**src/rtl/lsu_pkg.sv**
```systemverilog
// Shared definitions for the load/store unit: funct3 encodings, FSM states,
// byte-enable bases and access legality / store-lane helpers.
package lsu_pkg;

  localparam logic [2:0] F3_B  = 3'b000;
  localparam logic [2:0] F3_H  = 3'b001;
  localparam logic [2:0] F3_W  = 3'b010;
  localparam logic [2:0] F3_BU = 3'b100;
  localparam logic [2:0] F3_HU = 3'b101;

  localparam logic [3:0] BE_B = 4'b0001;
  localparam logic [3:0] BE_H = 4'b0011;
  localparam logic [3:0] BE_W = 4'b1111;

  typedef enum logic [1:0] {
    IDLE = 2'd0,
    REQ  = 2'd1,
    DONE = 2'd2
  } lsu_state_e;

  // Unsigned variants exist only for loads; halves/words must be naturally aligned.
  function automatic logic access_ok(input logic we, input logic [2:0] f3,
                                     input logic [1:0] off);
    logic ok;
    case (f3)
      F3_B:    ok = 1'b1;
      F3_BU:   ok = !we;
      F3_H:    ok = !off[0];
      F3_HU:   ok = !we && !off[0];
      F3_W:    ok = (off == 2'b00);
      default: ok = 1'b0;
    endcase
    return ok;
  endfunction

  function automatic logic [3:0] byte_en(input logic [2:0] f3, input logic [1:0] off);
    logic [3:0] be;
    case (f3[1:0])
      2'b00:   be = BE_B << off;
      2'b01:   be = BE_H << off;
      default: be = BE_W;
    endcase
    return be;
  endfunction

  function automatic logic [31:0] store_lanes(input logic [2:0] f3, input logic [31:0] wd);
    logic [31:0] lanes;
    case (f3[1:0])
      2'b00:   lanes = {4{wd[7:0]}};
      2'b01:   lanes = {2{wd[15:0]}};
      default: lanes = wd;
    endcase
    return lanes;
  endfunction

endpackage

```
**src/rtl/load_formatter.sv**
```systemverilog
// Selects the addressed byte/half lane of a read word and sign- or zero-extends it.
// Purely combinational, no backpressure.
module load_formatter
  import lsu_pkg::*;
(
  input  logic [31:0] bus_rdata,
  input  logic [1:0]  offset,
  input  logic [2:0]  funct3,
  output logic [31:0] load_data
);

  logic [7:0]  lane_b;
  logic [15:0] lane_h;

  always_comb begin
    lane_b = bus_rdata[7:0];
    case (offset)
      2'd0:    lane_b = bus_rdata[7:0];
      2'd1:    lane_b = bus_rdata[15:8];
      2'd2:    lane_b = bus_rdata[23:16];
      default: lane_b = bus_rdata[31:24];
    endcase
    lane_h = offset[1] ? bus_rdata[31:16] : bus_rdata[15:0];
  end

  always_comb begin
    load_data = bus_rdata;
    case (funct3)
      F3_B:    load_data = {{24{lane_b[7]}}, lane_b};
      F3_BU:   load_data = {24'd0, lane_b};
      F3_H:    load_data = {{16{lane_h[15]}}, lane_h};
      F3_HU:   load_data = {16'd0, lane_h};
      default: load_data = bus_rdata;
    endcase
  end

endmodule

```
**src/rtl/load_store_unit.sv**
```systemverilog
// Load/store unit: one req/ack data-bus access per mreq, stalling the core until DONE.
// Latency >= 3 cycles (request, REQ until bus_ack, DONE); stall holds the core while waiting.
// Optional LSU_TIMEOUT_EN: abandon REQ after TIMEOUT cycles without bus_ack.
module load_store_unit
  import lsu_pkg::*;
#(
  parameter int ADDR_W  = 32,
  parameter int DATA_W  = 32,
  parameter int TIMEOUT = 255
) (
  input  logic              clk,
  input  logic              rst_n,
  input  logic              mreq,
  input  logic              mem_write,
  input  logic [2:0]        funct3,
  input  logic [ADDR_W-1:0] addr,
  input  logic [DATA_W-1:0] wdata,
  output logic              stall,
  output logic [DATA_W-1:0] rdata,
  output logic              rdata_valid,
  output logic              access_err,
  output logic              bus_req,
  output logic              bus_we,
  output logic [ADDR_W-1:0] bus_addr,
  output logic [3:0]        bus_be,
  output logic [DATA_W-1:0] bus_wdata,
  input  logic              bus_ack,
  input  logic [DATA_W-1:0] bus_rdata
);

  lsu_state_e  state;
  logic [1:0]  off_q;
  logic [2:0]  f3_q;
  logic [31:0] fmt_data;
  logic        req_ok;
  logic        start;

  assign req_ok = access_ok(mem_write, funct3, addr[1:0]);
  assign start  = (state == IDLE) && mreq && req_ok;
  // Gating with rst_n lets stall fall the instant reset asserts, even with mreq still high.
  assign stall   = rst_n && (start || (state == REQ));
  assign bus_req = (state == REQ);

  load_formatter u_fmt (
    .bus_rdata (bus_rdata),
    .offset    (off_q),
    .funct3    (f3_q),
    .load_data (fmt_data)
  );

`ifdef LSU_TIMEOUT_EN
  localparam int CNT_W = (TIMEOUT > 255) ? $clog2(TIMEOUT + 1) : 8;
  logic [CNT_W-1:0] tmo_cnt;
  logic             tmo_hit;
  assign tmo_hit = (tmo_cnt == CNT_W'(TIMEOUT - 1));
`else
  logic [31:0] unused_timeout;
  assign unused_timeout = 32'(TIMEOUT);
`endif

  always_ff @(posedge clk or negedge rst_n) begin
    if (!rst_n) begin
      state       <= IDLE;
      off_q       <= 2'd0;
      f3_q        <= 3'd0;
      rdata       <= '0;
      rdata_valid <= 1'b0;
      access_err  <= 1'b0;
      bus_we      <= 1'b0;
      bus_addr    <= '0;
      bus_be      <= 4'd0;
      bus_wdata   <= '0;
`ifdef LSU_TIMEOUT_EN
      tmo_cnt     <= '0;
`endif
    end else begin
      rdata_valid <= 1'b0;
      access_err  <= 1'b0;
      case (state)
        IDLE: begin
          if (mreq) begin
            if (req_ok) begin
              state     <= REQ;
              bus_addr  <= {addr[ADDR_W-1:2], 2'b00};
              bus_we    <= mem_write;
              bus_be    <= byte_en(funct3, addr[1:0]);
              bus_wdata <= store_lanes(funct3, wdata);
              off_q     <= addr[1:0];
              f3_q      <= funct3;
`ifdef LSU_TIMEOUT_EN
              tmo_cnt   <= '0;
`endif
            end else begin
              access_err <= 1'b1;
              rdata      <= '0;
            end
          end
        end
        REQ: begin
          if (bus_ack) begin
            state <= DONE;
            if (!bus_we) begin
              rdata       <= fmt_data;
              rdata_valid <= 1'b1;
            end
          end
`ifdef LSU_TIMEOUT_EN
          else if (tmo_hit) begin
            state      <= DONE;
            access_err <= 1'b1;
            rdata      <= '0;
          end else begin
            tmo_cnt <= tmo_cnt + 1'b1;
          end
`endif
        end
        // mreq still high here is the instruction just served; never restart on it.
        default: state <= IDLE;
      endcase
    end
  end

endmodule
```
**config.mk**
```make
export PLATFORM = ihp-sg13g2
export DESIGN_NAME = load_store_unit
export DESIGN_NICKNAME = d
export VERILOG_FILES = /design/src/rtl/lsu_pkg.sv /design/src/rtl/load_formatter.sv /design/src/rtl/load_store_unit.sv
export SDC_FILE = /design/constraint.sdc
export NUM_CORES = 1
export LEC_CHECK = 0
export BUFFER_PORTS_ARGS = -buffer_cell sg13g2_buf_4
export CAP_MARGIN = 20
export CORE_UTILIZATION = 25
export CTS_CLUSTER_SIZE = 4
export DETAILED_ROUTE_END_ITERATION = 10
export PLACE_DENSITY = 0.45
export SLEW_MARGIN = 10
export SYNTH_ARGS = -nofsm -noshare
export SYNTH_HDL_FRONTEND = slang
export SYNTH_SLANG_ARGS = --single-unit
```
**constraint.sdc**
```tcl
create_clock -name clk -period 2.2 [get_ports clk]
set_clock_uncertainty 0.2 [all_clocks]
set_input_delay 0.66 -clock clk [delete_from_list [all_inputs] [get_ports clk]]
set_output_delay 0.66 -clock clk [all_outputs]
set_load 0.02 [all_outputs]
```
# ---- Word level (Yosys, flattened, before mapping)
# Cells that the tools add are included.
dict set report totals {
  register_bits 108
  inputBits 104
  out_inout_bits 105
  wordCells 66
}
dict set report classes {
  n_eq_ne 16
  n_shift 2
  n_mux 21
  reduce_logical 17
}
# cell n
set op_table {}
lappend op_table {{two-way mux 32 bit} 4}
lappend op_table {{case mux 32 bit (2 select lines)} 2}
lappend op_table {{case mux 32 bit (4 select lines)} 1}
lappend op_table {{case mux 8 bit (3 select lines)} 1}
lappend op_table {{two-way mux 16 bit} 1}
lappend op_table {{== test 3 bit, second input constant} 4}
lappend op_table {{logical NOT 2 bit} 4}
lappend op_table {{inequality test 2 bit, second input constant} 4}
lappend op_table {{case mux 4 bit (2 select lines)} 1}
lappend op_table {{== test 2 x 1 -> 1 bit, second input constant} 3}
lappend op_table {{== test 3 x 1 -> 1 bit, second input constant} 2}
lappend op_table {{logical NOT 3 bit} 2}
lappend op_table {{two-way mux 1 bit} 6}
lappend op_table {{two-way mux 2 bit} 3}
lappend op_table {{AND reduction 3 bit} 2}
lappend op_table {{case mux 1 bit (5 select lines)} 1}
lappend op_table {{AND reduction 5 bit} 1}
lappend op_table {{logical AND 1 bit} 4}
lappend op_table {{case mux 2 bit (2 select lines)} 1}
lappend op_table {{left shift 1 x 2 -> 4 bit, first input constant} 1}
lappend op_table {{left shift 2 x 2 -> 4 bit, first input constant} 1}
lappend op_table {{== test 3 x 2 -> 1 bit, second input constant} 1}
lappend op_table {{== test 2 bit, second input constant} 1}
lappend op_table {{logical NOT 1 bit} 2}
lappend op_table {{other kinds (3)} 3}

# ---- Longest topological paths before layout
# Gate-level depths: netlist of run 1.
dict set report logic_depth {
  depth_word 6
  mapped_depth 8
  depth_no_buf 6
}

# ---- Cells and area by module
# Synthesis of run 1 repeated with hierarchy kept, for this count alone.
dict set report unflattened {
  hier_cells 514
  hier_area_um2 10067.5
}
# mod n_inst cells_per_inst area_each_um2 seq_area_each_um2
set by_module_without_submodules {}
lappend by_module_without_submodules {load_store_unit 1 377 8647.4 5290.8}
lappend by_module_without_submodules {load_formatter 1 137 1420.0 0.0}

# ---- Worst setup path before layout of run 1
# Ideal clock, no wire load.
dict set report synth_timing {
  path_kind {input to output}
  startpoint {input port addr[0]}
  endpoint {output port stall}
  t_arrival_ns 1.404
  required_ns 1.340
  slack_ns -0.064
  stages 7
  path_buffers 2
  path_cell_list {a221oi_1 -> nor2_1 -> nor2b_2 -> buf_8 -> buf_16 -> o21ai_1 -> inv_1}
}
dict set report synth_via {
  elab_chain_cells 6
  word_cells_on_any_way 7
  classes_between {mux (1); reduce/logical (6)}
}
# element line_no
set synth_lines {}
lappend synth_lines {{from (decl)} load_store_unit.sv:16} ;# input logic [ADDR_W-1:0] addr,
lappend synth_lines {{logical NOT 1 bit} {lsu_pkg.sv:28, lsu_pkg.sv:29}}
lappend synth_lines {{logical AND 1 bit} lsu_pkg.sv:29} ;# F3_HU: ok = !we && !off[0];
lappend synth_lines {{case mux 1 bit (5 select lines) (*)} lsu_pkg.sv:25} ;# case (f3)
lappend synth_lines {{logical AND 1 bit (*)} load_store_unit.sv:39} ;# assign start = (state == IDLE) && mreq && req_ok;
lappend synth_lines {{logical OR 1 bit (*)} load_store_unit.sv:41} ;# assign stall = rst_n && (start || (state == REQ));
lappend synth_lines {{logical AND 1 bit (*)} load_store_unit.sv:41}
lappend synth_lines {{to (decl)} load_store_unit.sv:18} ;# output logic stall,
# Every way passes the cells marked *; elsewhere a longest branch is shown, timed or not.

# ---- Worst setup path in the final report of run 1
# Ends and elaborated chain as after synthesis.

==> flow_metrics.tcl, run 1 <==
set metrics [dict create \
    run_status "complete, but fails checks" \
    violations "max-fanout violations" \
    boundaryPins 209 \
    hold_path_class "flop to flop" \
    num_tapcells 0 \
    number_of_clock_buffers_inserted_by_tritoncts 17 \
    maximum_number_of_pins_on_one_net_before_global_route_repair 17 \
    gr-usage-metal4_pct 0 \
    grt_pass1_vias 5002 \
    worst_skew_pair.late_latency_ps 300 \
    leakage_dissipation_uw 1.609 \
    reg2reg_setup_slack_ps 610 \
    grt_antenna_before_repair 0 \
    via_count 4474 \
    synthesis.area_um2 9536 \
    initial_core_utilization_pct 25.38 \
    grt_pass1_wl_mm 38.46 \
    synth.top_cell.area_share_pct 55.49 \
    fp.dieH_um 230.3 \
    drive_gt1_share_pct 31.45 \
    h-tree-depth 4 \
    finalWirelength_mm 26.42 \
    cts_root_buffer "buf_8" \
    layout.cells.most_common "buf_4" \
    synth.ff_latch_count 108 \
    flow.area_growth_from_synthesis_pct 41.91 \
    critPathKind "input port to output port" \
    destination_of_the_worst_register_to_register_timing_path "rdata[12]" \
    timing_hold_violations_final 0 \
    drtAntennaViolNets 0 \
    port-buffer-count 206 \
    coreArea_um2 37570 \
    max_fanout_violation_count 1 \
    clock-sinks 108 \
    max-clock-path-buffers 2 \
    setup_viol_count_final 0 \
    synth_area_leader_cell "dfrbpq_1" \
    drt-vias-per-instance 5.743 \
    worst_pin_slew_ps 340.9 \
    most-common-layout-cells "buf_4, dfrbpq_1, buf_1" \
    detailed_place_hpwl_mm 22.21 \
    final_nets 881 \
    cts_hold_repair.buffers 0 \
    grt.metal3_usage_pct 11.41 \
    crit_end "stall" \
    cap_violations 0 \
    first_pass_iters 4 \
    slew_headroom_pct 86.41 \
    1st_iter_drt_viols 192 \
    rr_worst_depth 7 \
    totalPowerFinal_uw 7051 \
    route.detailed.drc 0 \
    crit_required_ps 1340 \
    min_period_ps 2170 \
    final-max-slew-violation-count 0 \
    synth-seq-area-share_pct 55.49 \
    worst_setup_path_end_kind "output port" \
    gpl.final_weighted_congestion 0.5670 \
    maximum_fanout_count_along_the_critical_path 3 \
    grt_remaining_overflow 0 \
    power_density_nw_per_um2 521.0 \
    final_util_pct 36.02 \
    rows 51 \
    tot_gr_track_use_pct 6.582 \
    launch_point_of_the_worst_path "addr[0]" \
    setup_tns_ps 0 \
    distinct_cell_type_count_after_synthesis 28 \
    worst_r2r_startpoint "off_q[1]" \
    grtUsagemetal2_pct 15.25 \
    fp.dieW_um 230.3 \
    worst_setup_path_start_kind "input port" \
    clk_pin_slew_worst_setup_hold_paths_ps 30 \
    synth-warning-count 1 \
    tritoncts "built" \
    routedWlPerCell_um 33.92 \
    netlist_instances 496 \
    rsz0062_at_grt "true" \
    achievable-frequency_mhz 460.7 \
    fin_crit_sh_pct 98.66 \
    whs_ps 88.85 \
    netlist_top_cells_area "dfrbpq_1, mux2_1, o21ai_1, nand2_1, a21oi_1" \
    avgSynthCellArea_um2 19.23 \
    crit_arrival_ps 1310 \
    diodes 0 \
    grt.busiest_layer "Metal2" \
    floorplan.die_area_um2 53040 \
    ir_worst_vdd_mv 6.354 \
]
[routing by layer]
metal	wire (um)	vias to the layer above
Metal4	136	0
Metal3	12710	39
Metal5	0	-
Metal2	13580	2051
Metal1	-	2384
[power by group]
part	total (uW)	internal [uW]	switching [uW]
clock	1670	1090	575
combinational	1800	926	872
sequential	3580	3360	225
total	7050	5380	1670
[Yosys cell counts]
| master | n |
|---|---|
| dfrbpq_1 | 108 |
| nand2_1 | 54 |
| o21ai_1 | 54 |
| mux2_1 | 47 |
| a21oi_1 | 36 |
| a22oi_1 | 30 |
| nand2b_1 | 27 |
| nor2b_1 | 27 |
| a21o_1 | 20 |
| buf_1 | 13 |
| nor2_1 | 12 |
| buf_4 | 10 |
| buf_8 | 9 |
| a221oi_1 | 8 |
| nand3_1 | 8 |
| inv_1 | 7 |
| buf_2 | 6 |
| and2_1 | 3 |
| nor3_1 | 3 |
| buf_16 | 2 |
| nor2_2 | 2 |
| nor2b_2 | 2 |
| nor4_2 | 2 |
| or2_1 | 2 |
| a21oi_2 | 1 |
| inv_2 | 1 |
| inv_4 | 1 |
| tielo | 1 |
[what timing repair did]
item / 4_1_cts / 5_1_grt
pin swaps: 2 / 3
setup endpoints to repair: 1 / 30
setup buffers: 7 / 5
gates resized for setup: 4 / 7
[per-stage QoR]
stage                     setup WS, ps  instance area (um2)  instances
after floorplan                 -34.39                 9546        497
after global placement          -40.90                12570        747
after detailed placement        -36.29                12570        747
after CTS                       -3.810                13430        775
after global routing            -83.49                13530        779
final                            29.58                13530        779
[registers in the layout, indices dropped and copies added (netlist names)]
signal and count:
bus_wdata 32, f3_q 3, off_q 2, access_err 1, bus_be 4, bus_addr 30, state 2, rdata_valid 1
bus_we 1, rdata 32
[worst max-delay path, stage by stage]
cell	delay [ps]
buf_16	60
a221oi_1	200
nor2_2	100
nor2b_2	90
o21ai_1	90
inv_2	40
buf_8	70
[cells by family (layout without fill, tap and decap cells)]
family	after synthesis	in the layout	synth area share (%)
AOI/OAI and AO/OA	149	149	16.01
buffers and inverters	49	331	6.850
DFF	108	108	55.49
muxes	47	47	8.943
other	1	2	0.07611
and+or+nand+nor	142	142	12.63
[worst min-delay path by stage]
stage | cells after the start | to | start
2_1_floorplan | 1 | f3_q[2] | f3_q[2]
3_3_place_gp | 2 | bus_wdata[14] | bus_wdata[14]
3_5_place_dp | 2 | bus_be[3] | bus_be[3]
4_1_cts | 2 | bus_be[3] | bus_be[3]
5_1_grt | 2 | bus_wdata[29] | bus_wdata[29]
6_report | 2 | bus_be[3] | bus_be[3]
[layout make-up]
class	count	area [um2]
Clock buffer	17	749.3
Clock inverter	4	21.77
Fill cell	2404	24040
Inverter	9	58.06
Multi-Input combinational cell	338	3589
Sequential cell	108	5291
Tie cell	2	14.52
Timing Repair Buffer	301	3810
No activity file was read; power rests on OpenSTA's default activity.
==> run 2: changes to the inputs <==
--- a/config.mk
+++ b/config.mk
@@ -10,7 +10,7 @@
 export CORE_UTILIZATION = 25
 export CTS_CLUSTER_SIZE = 4
 export DETAILED_ROUTE_END_ITERATION = 10
-export PLACE_DENSITY = 0.45
+export PLACE_DENSITY = 0.47
 export SLEW_MARGIN = 10
 export SYNTH_ARGS = -nofsm -noshare
 export SYNTH_HDL_FRONTEND = slang
==> constraint.sdc (replaced) <==
create_clock -name clk -period 1.8 [get_ports clk]
set_clock_uncertainty 0.2 [all_clocks]
set_input_delay 0.54 -clock clk [delete_from_list [all_inputs] [get_ports clk]]
set_output_delay 0.54 -clock clk [all_outputs]
set_load 0.02 [all_outputs]
==> run 2 against run 1 <==
Global-route usage down 0.10 points. Via count is 3.1% higher. Flip-flop and latch count did not move. Hold slack lost 1.2 ps. The flow finishes with violations (max-fanout violations, negative setup slack). First-iteration DRC count rose by 17%. Final area rose by 1.8%. Total power grew 23%.
==> flow_metrics.tcl, run 2 (synthesis gave the netlist of run 1 again) <==
set metrics [dict create \
    run_status "complete, but fails checks" \
    violations "max-fanout violations, negative setup slack" \
    stdcell_area_um2 13780 \
    final.setup.worst_slack_ps -79.29 \
    floorplan.die_area_um2 53040 \
    boundaryPins 209 \
    cts_hold_repair.buffers 0 \
    p_clk_share_pct 23.6 \
    first_pass_iters 4 \
    share_comb_of_total_power_pct 25.8 \
    tot_gr_track_use_pct 6.479 \
    diodes 0 \
    worst_r2r_startpoint "state[1]" \
    clock-sinks 108 \
    placement.cell_area_um2 12720 \
    fp.dieH_um 230.3 \
    totalPowerFinal_uw 8652 \
    switching_power_uw 2047 \
    flow.area_growth_from_synthesis_pct 44.48 \
    fin_crit_sh_pct 104.4 \
    cts_root_buffer "buf_8" \
    drtAntennaViolNets 0 \
    launch_point_of_the_worst_path "addr[0]" \
    1st_iter_drt_viols 225 \
    maximum_number_of_pins_on_one_net_before_global_route_repair 17 \
    achievable-frequency_mhz 532.1 \
    finalWirelength_mm 26.17 \
    port-buffer-count 206 \
    layout_top_registers "bus_wdata x32, rdata x32, bus_addr x30" \
    worst_skew_pair.late_latency_ps 300 \
    worst_hold_path_startpoint "bus_wdata[12]" \
    grt_remaining_overflow 0 \
    num_tapcells 0 \
    tritoncts "built" \
    grt_antenna_before_repair 0 \
    switching_share_pct 23.65 \
    layout.cells.most_common "buf_4" \
    worst_pin_slew_ps 244.9 \
    final_nets 891 \
    worst_setup_path_end_kind "output port" \
    fillCellCount 2357 \
    gpl.final_weighted_congestion 0.5594 \
    critPathKind "input port to output port" \
    via_count 4614 \
    grt_pass1_vias 4978 \
    fp.dieW_um 230.3 \
    ir_worst_vdd_mv 6.415 \
    internal_power_uw 6604 \
    leakage_dissipation_uw 1.605 \
    maximum_fanout_count_along_the_critical_path 3 \
    timing_hold_violations_final 0 \
    min_period_ps 1879 \
    max_fanout_violation_count 1 \
    rsz0062_at_grt "true" \
    routedWlPerCell_um 33.16 \
    slew_headroom_pct 90.23 \
    rows 51 \
    initial_core_utilization_pct 25.38 \
    setup_viol_count_final 1 \
    crit_arrival_ps 1140 \
    coreArea_um2 37570 \
    worst_setup_path_start_kind "input port" \
    number_of_clock_buffers_inserted_by_tritoncts 17 \
    detailed_place_hpwl_mm 21.71 \
    clk_pin_slew_worst_setup_hold_paths_ps 30 \
    h-tree-depth 4 \
    max-clock-path-buffers 2 \
    drt-vias-per-instance 5.848 \
    hold_path_class "flop to flop" \
    grt_pass1_wl_mm 38.16 \
    drive_gt1_share_pct 33.84 \
    area.sequential_um2 5291 \
    multi_input_comb_area_um2 3594 \
    most-common-layout-cells "buf_4, dfrbpq_1, buf_1" \
    final-max-slew-violation-count 0 \
    crit_required_ps 1060 \
    power_density_nw_per_um2 627.9 \
    sequential_fraction_of_design_power_pct 50.6 \
    cap_violations 0 \
    route.detailed.drc 0 \
]
-- run 2: cell count changes in the layout (fill, tap and decap cells not counted), sizes merged --
cell / before / now
buf: 318 / 328
-- run 2: worst paths after layout --
kind,end,slack (ps),cells after the start
max,stall,-80,7
min,bus_wdata[12],90,2
max reg2reg,bus_addr[17],140,10
min reg2reg,bus_wdata[12],90,2
max in group asynchronous,rdata[21],560,4
min in group asynchronous,bus_wdata[31],410,2
-- run 2: layout make-up --
class	instances	area share [%]
clock buffers	17	5.438
clock inverters	4	0.1580
inverters	9	0.4214
multi-input cells	338	26.09
flip-flops and latches	108	38.40
tie cells	2	0.1053
repair buffers	311	29.39
-- run 2: metal layers --
metal,GRT usage [%],up-vias,wire [um]
Metal1,-,2404,-
Metal4,0.1569,4,414
Metal2,15.50,2141,13550
Metal5,0,-,36
Metal3,10.72,65,12160
-- run 2: per-stage QoR --
step | worst slack [ps] | utilization (%) | std cells | hold slack [ps] | setup TNS [ps]
floorplan | -194.4 | - | 497 | 119.3 | -194.4
global placement | -96.73 | 33.85 | 755 | 79.36 | -3286
detailed placement | -112.6 | 33.85 | 755 | 79.90 | -3460
CTS | -70.01 | 36.28 | 790 | 88.61 | -108.9
global route | -126.8 | 36.68 | 789 | 109.0 | -152.9
finish | -79.29 | 36.68 | 789 | 87.64 | -79.29
-- run 2: critical path, stage by stage --
cell and delay (ps):
buf_16 60, a221oi_1 200, nor2_2 80, nor2b_2 70, o21ai_1 80, inv_2 40, buf_8 70
-- run 2: power groups by stage --
stage          clock [uW]  sequential (uW)  combinational [uW]
6_report             2050             4380                2230
5_1_grt              2200             4440                2400
4_1_cts              2110             4390                2240
3_5_place_dp            0             4410                2220
3_3_place_gp            0             4400                2200
2_1_floorplan           0             4650                 780
-- run 2: repair_timing --
item,CTS,global route
setup endpoints to repair,1,98
pin swaps,3,7
setup buffers,14,6
gates resized for setup,4,23
==> run 3: changes to the inputs <==
--- a/config.mk
+++ b/config.mk
@@ -15,3 +15,4 @@
 export SYNTH_ARGS = -nofsm -noshare
 export SYNTH_HDL_FRONTEND = slang
 export SYNTH_SLANG_ARGS = --single-unit
+export TNS_END_PERCENT = 1
==> run 3 against run 2 <==
The run still ends with max-fanout violations, negative setup slack unresolved. Flip-flop and latch count did not move. Critical endpoint unchanged. Final area is 0.21% lower. Final cell count is 0.13% higher. Non-clock buffer count grew 1. Clock power about the same. Sequential share of layout area is 0.081 points higher. Hold slack worse by 1.2 ps. Critical path depth did not move. Total power is essentially flat. Core utilization is 0.077 points lower. Register-to-register slack barely moved.
==> flow_metrics.tcl, run 3 (synthesis gave the netlist of run 1 again) <==
set metrics [dict create \
    run_status "complete, but fails checks" \
    violations "max-fanout violations, negative setup slack" \
    drive_gt1_share_pct 33.92 \
    final_nets 892 \
    route.detailed.drc 0 \
    flow.area_growth_from_synthesis_pct 44.18 \
    top_layer "Metal5" \
    worst_pin_slew_ps 244.6 \
    detailed_place_hpwl_mm 21.71 \
    routedLengthmetal2_mm 13.59 \
    fp.dieW_um 230.3 \
    tot_gr_track_use_pct 6.479 \
    most-common-layout-cells "buf_4, dfrbpq_1, buf_1" \
    rr_worst_depth 11 \
    floorplan.die_area_um2 53040 \
    min_period_ps 1899 \
    rows 51 \
    crit_arrival_ps 1160 \
    detailroute.wirelength.metal3_mm 12.18 \
    worst_skew_pair.late_latency_ps 300 \
    number_of_clock_buffers_inserted_by_tritoncts 17 \
    gpl.final_weighted_congestion 0.5594 \
    final.setup.worst_slack_ps -98.98 \
    maximum_number_of_pins_on_one_net_before_global_route_repair 17 \
    grt_remaining_overflow 0 \
    routedWlPerCell_um 33.16 \
    num_tapcells 0 \
    worst_setup_path_start_kind "input port" \
    clk_pin_slew_worst_setup_hold_paths_ps 30 \
    tritoncts "built" \
    power_density_nw_per_um2 629.0 \
    fp.dieH_um 230.3 \
    finalWirelength_mm 26.20 \
    worst_setup_path_end_kind "output port" \
    setup_viol_count_final 23 \
    port-buffer-count 206 \
    hold_path_class "flop to flop" \
    initial_core_utilization_pct 25.38 \
    crit_required_ps 1060 \
    metal4_length_um 414 \
    timing_hold_violations_final 0 \
    via_count 4571 \
    clock-sinks 108 \
    fillCellCount 2353 \
    leakage_dissipation_uw 1.608 \
    totalPowerFinal_uw 8648 \
    max-clock-path-buffers 2 \
    layout.cells.most_common "buf_4" \
    first_pass_iters 4 \
    max_fanout_violation_count 1 \
    cts_root_buffer "buf_8" \
    setup_tns_ps -512.6 \
    maximum_fanout_count_along_the_critical_path 3 \
    coreArea_um2 37570 \
    slew_headroom_pct 90.25 \
    h-tree-depth 4 \
    number_of_standard_cells_in_the_layout_taps_in_and_fillers_out 790 \
    grt_pass1_vias 4978 \
    drtAntennaViolNets 0 \
    dp_cells 755 \
    place_ws_ps -112.6 \
    boundaryPins 209 \
    fin_crit_sh_pct 105.5 \
    1st_iter_drt_viols 200 \
    final-max-slew-violation-count 0 \
    diodes 0 \
    grt_pass1_wl_mm 38.16 \
    critPathKind "input port to output port" \
    drt-vias-per-instance 5.786 \
    achievable-frequency_mhz 526.6 \
    min_path_cells 2 \
    grt_antenna_before_repair 0 \
    placement.cell_area_um2 12720 \
    rsz0062_at_grt "true" \
    layout_top_registers "bus_wdata x32, rdata x32, bus_addr x30" \
    stdcell_area_um2 13750 \
    cap_violations 0 \
    ir_worst_vdd_mv 5.330 \
]
## run 3: routing by layer
layer,global-route usage [%],vias to the layer above
Metal5,0,-
Metal4,0.1569,2
Metal3,10.72,49
Metal2,15.50,2112
Metal1,-,2408
## run 3: power by group
group | internal, uW | switching (uW)
clock network | 1340 | 706
logic | 1160 | 1070
registers | 4100 | 276
total | 6600 | 2050
## run 3: timing repair
item	CTS	global route
setup buffers	14	0
setup endpoints to repair	1	98
gates resized for setup	4	22
hold buffers	0	0
pin swaps	3	7
## run 3: worst paths after layout
| path | start | slack, ps | to |
|---|---|---|---|
| setup / recovery | addr[0] | -100 | stall |
| hold / removal | bus_be[2] | 90 | bus_be[2] |
| setup reg to reg | state[1] | 140 | bus_addr[29] |
| hold reg to reg | bus_be[2] | 90 | bus_be[2] |
| max in group asynchronous | rst_n | 550 | rdata[21] |
| min in group asynchronous | rst_n | 420 | bus_wdata[31] |
## run 3: worst max-delay path, cell delays in order
cell,delay (ps)
buf_16,60
a221oi_1,210
nor2_2,80
nor2b_2,80
o21ai_1,80
inv_2,40
buf_8,70
## run 3: cell type report
type	instances	area (um2)	share of cell area [%]
repair buffers	312	4013	29.19
inverters	9	58.06	0.4223
clock inverters	4	21.77	0.1584
multi-input cells	338	3602	26.19
flip-flops and latches	108	5291	38.48
clock buffers	17	749.3	5.450
tie cells	2	14.52	0.1056
## run 3: per-stage QoR
stage,hold WS (ps),util (%)
3_3_place_gp,79.36,33.85
2_1_floorplan,119.3,-
4_1_cts,88.61,36.28
3_5_place_dp,79.90,33.85
5_1_grt,109.0,36.60
6_report,86.48,36.60
